[config.mk]
export PLATFORM = ihp-sg13g2
export DESIGN_NAME = fetch_predict_stage
export DESIGN_NICKNAME = d
export VERILOG_FILES = /design/src/rtl/fetch_predict_stage.sv
export SDC_FILE = /design/constraint.sdc
export NUM_CORES = 2
export LEC_CHECK = 0
export BUFFER_PORTS_ARGS = -buffer_cell sg13g2_buf_2
export CORE_UTILIZATION = 55
export DETAILED_ROUTE_END_ITERATION = 8
export GPL_ROUTABILITY_DRIVEN = 1
export PLACE_DENSITY_LB_ADDON = 0.25
export SKIP_LAST_GASP = 1
export SLEW_MARGIN = 10
export SYNTH_ARGS = -nofsm -noshare
export SYNTH_HDL_FRONTEND = slang
export SYNTH_SLANG_ARGS = --single-unit
export TNS_END_PERCENT = 100
[constraint.sdc]
create_clock -name CLK -period 4.96 [get_ports CLK]
set_input_delay 0.496 -clock CLK [delete_from_list [all_inputs] [get_ports CLK]]
set_output_delay 0.496 -clock CLK [all_outputs]
set_load 0.02 [all_outputs]
[src/rtl/fetch_predict_stage.sv]
// Fetch stage with a direct-mapped branch target buffer (2-bit counters),
// next-PC selection, F/D pipeline register and branch performance counters.
module fetch_predict_stage #(
    parameter int unsigned       XLEN        = 32,
    parameter int unsigned       BTB_ENTRIES = 16,
    parameter logic [XLEN-1:0]   RESET_PC    = '0,
    parameter int unsigned       CNT_WIDTH   = 16
) (
    input  logic                 CLK,
    input  logic                 RST,
    input  logic                 StallF,
    input  logic                 StallD,
    input  logic                 FlushD,
    input  logic [XLEN-1:0]      InstrF,
    input  logic                 BrValidE,
    input  logic [XLEN-1:0]      PCE,
    input  logic [XLEN-1:0]      TargetE,
    input  logic                 TakenE,
    input  logic                 PredTakenE,
    input  logic [XLEN-1:0]      PredTargetE,
    output logic [XLEN-1:0]      PCF,
    output logic [XLEN-1:0]      InstrD,
    output logic [XLEN-1:0]      PCD,
    output logic [XLEN-1:0]      PCPlus4D,
    output logic                 PredTakenD,
    output logic [XLEN-1:0]      PredTargetD,
    output logic                 MispredictE,
    output logic [CNT_WIDTH-1:0] BranchCount,
    output logic [CNT_WIDTH-1:0] MispredCount
);

    localparam int unsigned     IDX  = $clog2(BTB_ENTRIES);
    localparam int unsigned     TAGW = XLEN - IDX - 2;
    localparam logic [XLEN-1:0] NOP  = XLEN'(32'h0000_0013);

    logic            btb_valid  [BTB_ENTRIES];
    logic [1:0]      btb_cnt    [BTB_ENTRIES];
    logic [TAGW-1:0] btb_tag    [BTB_ENTRIES];
    logic [XLEN-1:0] btb_target [BTB_ENTRIES];

    logic [IDX-1:0]  idx_f;
    logic [IDX-1:0]  idx_e;
    logic [TAGW-1:0] tag_f;
    logic [TAGW-1:0] tag_e;
    logic            hit_f;
    logic            hit_e;
    logic            pred_taken_f;
    logic [XLEN-1:0] pred_target_f;
    logic [XLEN-1:0] pc_plus4_f;
    logic [XLEN-1:0] pc_plus4_e;
    logic [XLEN-1:0] next_pc;

    // BTB lookup at PCF and at PCE, both on pre-edge contents
    always_comb begin
        idx_f         = PCF[IDX+1:2];
        tag_f         = PCF[XLEN-1:IDX+2];
        idx_e         = PCE[IDX+1:2];
        tag_e         = PCE[XLEN-1:IDX+2];
        pc_plus4_f    = PCF + XLEN'(4);
        pc_plus4_e    = PCE + XLEN'(4);
        hit_f         = btb_valid[idx_f] && (btb_tag[idx_f] == tag_f);
        hit_e         = btb_valid[idx_e] && (btb_tag[idx_e] == tag_e);
        pred_taken_f  = hit_f && btb_cnt[idx_f][1];
        // Predicted next-fetch address carried with the instruction
        pred_target_f = pred_taken_f ? btb_target[idx_f] : pc_plus4_f;
    end

    // Resolve misprediction in Execute and pick the next fetch PC
    always_comb begin
        MispredictE = BrValidE &&
                      ((TakenE != PredTakenE) ||
                       (TakenE && PredTakenE && (TargetE != PredTargetE)));
        if (MispredictE)
            next_pc = TakenE ? TargetE : pc_plus4_e;
        else if (StallF)
            next_pc = PCF;
        else if (pred_taken_f)
            next_pc = btb_target[idx_f];
        else
            next_pc = pc_plus4_f;
    end

    // Fetch PC register
    always_ff @(posedge CLK or posedge RST) begin
        if (RST)
            PCF <= RESET_PC;
        else
            PCF <= next_pc;
    end

    // F/D pipeline register; flush (incl. redirect) overrides stall
    always_ff @(posedge CLK or posedge RST) begin
        if (RST) begin
            InstrD      <= NOP;
            PCD         <= '0;
            PCPlus4D    <= '0;
            PredTakenD  <= 1'b0;
            PredTargetD <= '0;
        end else if (FlushD || MispredictE) begin
            InstrD      <= NOP;
            PCD         <= '0;
            PCPlus4D    <= '0;
            PredTakenD  <= 1'b0;
            PredTargetD <= '0;
        end else if (!StallD) begin
            InstrD      <= InstrF;
            PCD         <= PCF;
            PCPlus4D    <= pc_plus4_f;
            PredTakenD  <= pred_taken_f;
            PredTargetD <= pred_target_f;
        end
    end

    // BTB valid bits and saturating direction counters
    always_ff @(posedge CLK or posedge RST) begin
        if (RST) begin
            for (int unsigned i = 0; i < BTB_ENTRIES; i++) begin
                btb_valid[i] <= 1'b0;
                btb_cnt[i]   <= 2'b01;
            end
        end else if (BrValidE) begin
            if (hit_e) begin
                if (TakenE) begin
                    if (btb_cnt[idx_e] != 2'b11)
                        btb_cnt[idx_e] <= btb_cnt[idx_e] + 2'd1;
                end else begin
                    if (btb_cnt[idx_e] != 2'b00)
                        btb_cnt[idx_e] <= btb_cnt[idx_e] - 2'd1;
                end
            end else if (TakenE) begin
                btb_valid[idx_e] <= 1'b1;
                btb_cnt[idx_e]   <= 2'b10;
            end
        end
    end

    // BTB tag/target storage; no reset needed since valid gates every use.
    // A taken hit rewrites the same tag, so tag and target share one enable.
    always_ff @(posedge CLK) begin
        if (!RST && BrValidE && TakenE) begin
            btb_tag[idx_e]    <= tag_e;
            btb_target[idx_e] <= TargetE;
        end
    end

    // Saturating branch and mispredict performance counters
    always_ff @(posedge CLK or posedge RST) begin
        if (RST) begin
            BranchCount  <= '0;
            MispredCount <= '0;
        end else begin
            if (BrValidE && (BranchCount != '1))
                BranchCount <= BranchCount + CNT_WIDTH'(1);
            if (MispredictE && (MispredCount != '1))
                MispredCount <= MispredCount + CNT_WIDTH'(1);
        end
    end

endmodule

Yosys cells after proc, flatten, opt, wreduce, memory -nomap -nowiden
Memory sizes are Yosys's and may differ from the RTL's.
Cells that the tools add are included.
Cells by class
  multiplexer cells: 39
  equal/unequal tests: 10
  reductions and logical operators: 19
  add/sub/neg operators: 6
  bitwise operators: 7
  order comparisons: 3
Operators with widths (number)
  $mux W32: 17
  $add A32 B3 Y32 const B: 2
  $bwmux W32: 2
  $eq A26 B26 Y1: 2
  $add A16 B1 Y16 const B: 2
  $ne A16 B16 Y1 const B: 2
  $ne A32 B32 Y1: 1
  $or A16 B16 Y16: 2
  $and A16 B16 Y16: 1
  $bmux W2 S4: 2
  $not A16 Y16: 1
  $logic_and A1 B1 Y1: 11
  $ge A5 B5 Y1 const B: 2
  $mux W2: 5
  $not A4 Y5: 2
  $mux W1: 9
  $bmux W1 S4: 2
  $demux W2 S4: 1
  $reduce_bool A2 Y1: 3
  $lt A5 B1 Y1 const B: 1
  $demux W1 S4: 1
  $ne A2 B1 Y1 const B: 2
  $reduce_and A4 Y1: 1
  $ne A3 B2 Y1 const B: 1
  other kinds (8): 9
Storage, ports and cells
  register bits: 241
  logic and storage cells: 126
  output and inout bits: 194
  bits in writable memories: 928
  input port bits: 136
  memories kept: 2
Memories
  btb_target: words 16, width 32, read ports 1, clocked after Yosys merged registers in 0, wr ports 1, line 39  | logic [XLEN-1:0] btb_target [BTB_ENTRIES];
  btb_tag: words 16, width 26, read ports 2, clocked after Yosys merged registers in 0, wr ports 1, line 38  | logic [TAGW-1:0] btb_tag [BTB_ENTRIES];

Longest topological paths before layout
  depth after elaboration: 9
  gate-level depth with buffers: 18
  gate-level depth less buffers: 10

Worst setup path after synthesis
No wires, ideal clock.
  kind: input-to-reg
  start point: input port RST
  end point: memory btb_tag[9][17] (netlist name)
  required time: 4838 ps
  stages: 9
  slack: -445 ps
  path buffers: 5
  arrival: 5283 ps
  library setup time: 122 ps
  cells stage by stage: inv_1 > nand2b_1 > buf_1 > buf_2 > nor3_1 > buf_1 > buf_1 > buf_2 > mux2_1
Between the ends
  cells in the longest elaborated chain, start to end: 5
RTL lines
  start, declared: line 10  | input logic RST,
  $logic_not A1 Y1 (no source line)
  $logic_and A1 B1 Y1 (2 in a row): line 140  | if (!RST && BrValidE && TakenE) begin
  $mux W1: line 140
  $mux W1 (implied by the code): line 141  | btb_tag[idx_e] <= tag_e;
  end, declared: line 38
Every way passes these cells.

Final worst setup path
  start point: register PCF[2]
  end point: register PCF[15]
Between the ends
  cells in the longest elaborated chain, start to end: 9
  elaborated cells between the ends (all ways): 16
  classes of those cells: add/sub: 1; eq/ne: 1; mux: 9; bitwise: 1; reduce/logical: 2; memory: 2
RTL lines
  start, declared: line 21  | output logic [XLEN-1:0] PCF,
  start signal, assigned: line 88  | PCF <= next_pc;
  parallel branches: the longest is 6 deep, another holds $mem_v2 Z16 W26
  $mux W32 *: line 77  | else if (pred_taken_f)
  $mux W32 *: line 75  | else if (StallF)
  $mux W32 *: line 73  | if (MispredictE)
Every way passes the cells marked *. The select of a mux whose other input is x is not followed.
A chain may end at the register's enable or synchronous reset.

==> reports/results.tsv <==
stage	metric	value	unit
cts	ctsHoldBuffers	0	
sta	fin_setup_tns	0	ns
cts	cts_buffer_depth	4	
routing	drt_wl_total	262.6	mm
global_route	grt.total_usage	0.1446	
global_route	grt_start_max_net_pins	17	
routing	via_per_inst	6.762	
routing	dr.first_iter.drc_count	2933	
cts	clkSlewWorstSetupHoldPaths	0.03	ns
cts	cts_resized	0	
critical_path	cp.arrival	4.29	ns
routing	wl_per_cell	44.07	um
critical_path	worst_ep_required_time	5.27	ns
status	violations	max-fanout violations	
synthesis	netlist_instances	4386	
sta	max_freq	251.2	MHz
cts	clk_latency	0.43	ns
floorplan	fp.coreArea	196200	um2
layout	syn_to_final_growth	17.28	%
layout	diodes	0	
global_route	grt_overflow_total	0	
worst_hold_path	min_path_type	primary input to flip-flop	
power	peakVddDrop	9.130	mV
sta	rsz0062_at_grt	false	
power	power_density	221.7	nW/um2
critical_path	critPathLaunchType	flip-flop	
cts	cts_made_buffers	195	
floorplan	rows	117	
sta	hold_viol	0	
flow_run	drv_cap	0	
synthesis	synth_cell_types	38	
placed_design	gp_congestion	0.5491	
synthesis	yosys_warnings	1	
sta	period_minus_slack	3.982	ns
layout	drive_above_1_share	0.1010	
synthesis	syn_avg_cell_area	24.72	um2
placed_design	hpwlAfterDp	202.8	mm
floorplan	start_util	0.5528	
cts	root_buffer	buf_16	
floorplan	die_w	479.0	um
synthesis	ys_seq_area_frac	0.5272	
power	leakagePower	5247	nW
power	total_power	0.02820	W
sta	worstMarginPinSlew	1.601	ns
sta	whs	0.2230	ns
routing	vias	40296	
synthesis	ys_seq_elements	1167	
status	status	finished, violations left	
global_route	grt_pass1_wl	370.0	mm
sta	slew_headroom	0.3614	
cts	cts_sinks	1167	
sta	fin_crit_sh	0.8027	
routing	postRouteAntennaNets	0	
routing	drtPass1Iterations	5	
critical_path	cp_max_fo	8	
critical_path	endpoint_kind	flip-flop	
global_route	grt_pass1_vias	41761	
layout	fin_nets	6082	
floorplan	ios	330	
cts	htree_num_levels	5	
cts	cts_tree	done	
floorplan	taps	0	
sta	slew_violations	0	
sta	finClkSkew	0.02128	ns
floorplan	fp.dieArea	229500	um2
routing	drc	0	
critical_path	path_class	flip-flop to flip-flop	
placed_design	io_buffers	329	
sta	drv_fanout	1	
floorplan	die_h	479.0	um
global_route	antenna_found_initial	5	
synthesis	synth_area	108400	um2
cts	cts_setup_buffers	0	
sta	setup_viol	0	
[logic make-up (layout without fill, tap and decap cells)]
logic type | Yosys count | after routing | share of synthesized area
buffers and inverters | 679 | 1325 | 0.05539
multiplexers | 1511 | 1511 | 0.3182
flip-flops | 1167 | 1167 | 0.5272
AND/OR/NAND/NOR | 533 | 533 | 0.04511
XOR/XNOR | 170 | 170 | 0.02276
other | 1 | 928 | 0.00006693
AO/OA/AOI/OAI | 325 | 325 | 0.03128
[stage by stage]
| stage | utilization | std cells | setup WS, ns | area, um2 |
|---|---|---|---|---|
| 4_1_cts | 0.6484 | 5959 | 1.053 | 127200 |
| 2_1_floorplan | - | 5313 | 1.385 | 115200 |
| 6_report | 0.6484 | 5959 | 0.9784 | 127200 |
| 3_5_place_dp | 0.6000 | 5749 | 0.8615 | 117700 |
| 5_1_grt | 0.6484 | 5959 | 0.8188 | 127200 |
| 3_3_place_gp | 0.6000 | 5749 | 0.9542 | 117700 |
[layout make-up]
| class | instances | area, um2 |
|---|---|---|
| fillers | 8655 | 68970 |
| repair buffers | 953 | 7644 |
| tie cells | 928 | 6735 |
| inverters | 162 | 889.1 |
| multi-input cells | 2539 | 45260 |
| clock buffers | 209 | 9480 |
| flip-flops and latches | 1167 | 57170 |
| clock inverters | 1 | 5.443 |
[cells in the mapped netlist]
master	instances	area, um2
dfrbpq_1	1167	57170
mux2_1	1156	20970
mux4_1	355	13530
buf_1	305	2214
inv_1	159	865.5
a22oi_1	136	1475
buf_2	129	1170
nand2_1	119	863.7
xnor2_1	115	1669
o21ai_1	92	834.6
nor2_1	71	515.3
nand3_1	64	580.6
xor2_1	55	798.3
a21oi_1	54	489.9
nand2b_1	53	480.8
nand4_1	44	479.0
nor3_1	44	399.2
buf_4	39	566.1
buf_8	38	896.3
and2_1	28	254.0
a221oi_1	25	362.9
nor4_1	24	261.3
and3_1	19	241.3
a21o_1	18	228.6
and4_1	16	232.2
nor2b_1	14	127.0
nand2_2	10	108.9
or2_1	8	72.58
nand3b_1	7	88.91
buf_16	6	272.2
inv_2	3	21.77
nor4_2	3	65.32
or3_1	3	38.10
or4_1	3	43.55
and3_2	1	12.70
nor2_2	1	10.89
nor3_2	1	16.33
tiehi	1	7.258
[flip-flops by register name, indices dropped and copies added, names as in the netlist, 30 cells and up]
signal	count
PCD	32
btb_target	512
PCF	32
PredTargetD	32
btb_tag	416
btb_cnt	32
InstrD	32
PCPlus4D	30
[report_power, final]
part	internal, W	switching, W
registers	0.0144	0.000668
logic	0.00216	0.00186
clock network	0.00613	0.00301
[path summary, 6_finish.rpt]
| check | from | to | slack [ns] | cells past startpoint |
|---|---|---|---|---|
| setup / recovery | PCF[2]$_DFFE_PP0P_ | PCF[15]$_DFFE_PP0P_ | 0.98 | 15 |
| hold / removal | InstrF[0] | InstrD[0]$_DFFE_PP1P_ | 0.22 | 2 |
| setup reg to reg | PCF[2]$_DFFE_PP0P_ | PCF[15]$_DFFE_PP0P_ | 0.98 | 15 |
| hold reg to reg | MispredCount[8]$_DFFE_PP0P_ | MispredCount[8]$_DFFE_PP0P_ | 0.29 | 1 |
| max in group asynchronous | RST | BranchCount[6]$_DFFE_PP0P_ | 2.83 | 9 |
| min in group asynchronous | RST | btb_cnt[30]$_DFFE_PP1P_ | 0.61 | 3 |
[per-layer routing]
metal | up-vias | GRT usage | wire length [um]
Metal1 | 19469 | - | -
Metal3 | 1416 | 0.2485 | 124600
Metal4 | 88 | 0.01026 | 14370
Metal2 | 19323 | 0.3234 | 121800
Metal5 | - | 0.002189 | 1869
[cell usage in the layout, fill, tap and decap left out, types with 7 or more instances in the layout]
cell	netlist	routed
a21o_1	18	18
a21oi_1	54	54
a221oi_1	25	25
a22oi_1	136	136
and2_1	28	28
and3_1	19	19
and4_1	16	16
buf_1	305	580
buf_16	6	209
buf_2	129	367
dfrbpq_1	1167	1167
inv_1	159	159
mux2_1	1156	1156
mux4_1	355	355
nand2_1	119	119
nand2_2	10	10
nand2b_1	53	53
nand3_1	64	64
nand3b_1	7	7
nand4_1	44	44
nor2_1	71	71
nor2b_1	14	14
nor3_1	44	44
nor4_1	24	24
o21ai_1	92	92
or2_1	8	8
tiehi	1	928
xnor2_1	115	115
xor2_1	55	55
[critical path: stages (launching register included)]
cell      delay (ns)
dfrbpq_1        0.27
inv_1           0.43
buf_2           0.32
buf_1           0.27
mux4_1          0.29
mux2_1          0.15
xnor2_1         0.23
nand4_1         0.20
or4_1           0.25
nor4_1          0.27
buf_1           0.27
buf_1           0.25
buf_1           0.25
mux2_1          0.24
o21ai_1         0.10
o21ai_1         0.05
Note: power is estimated with default switching activity, not from simulation.
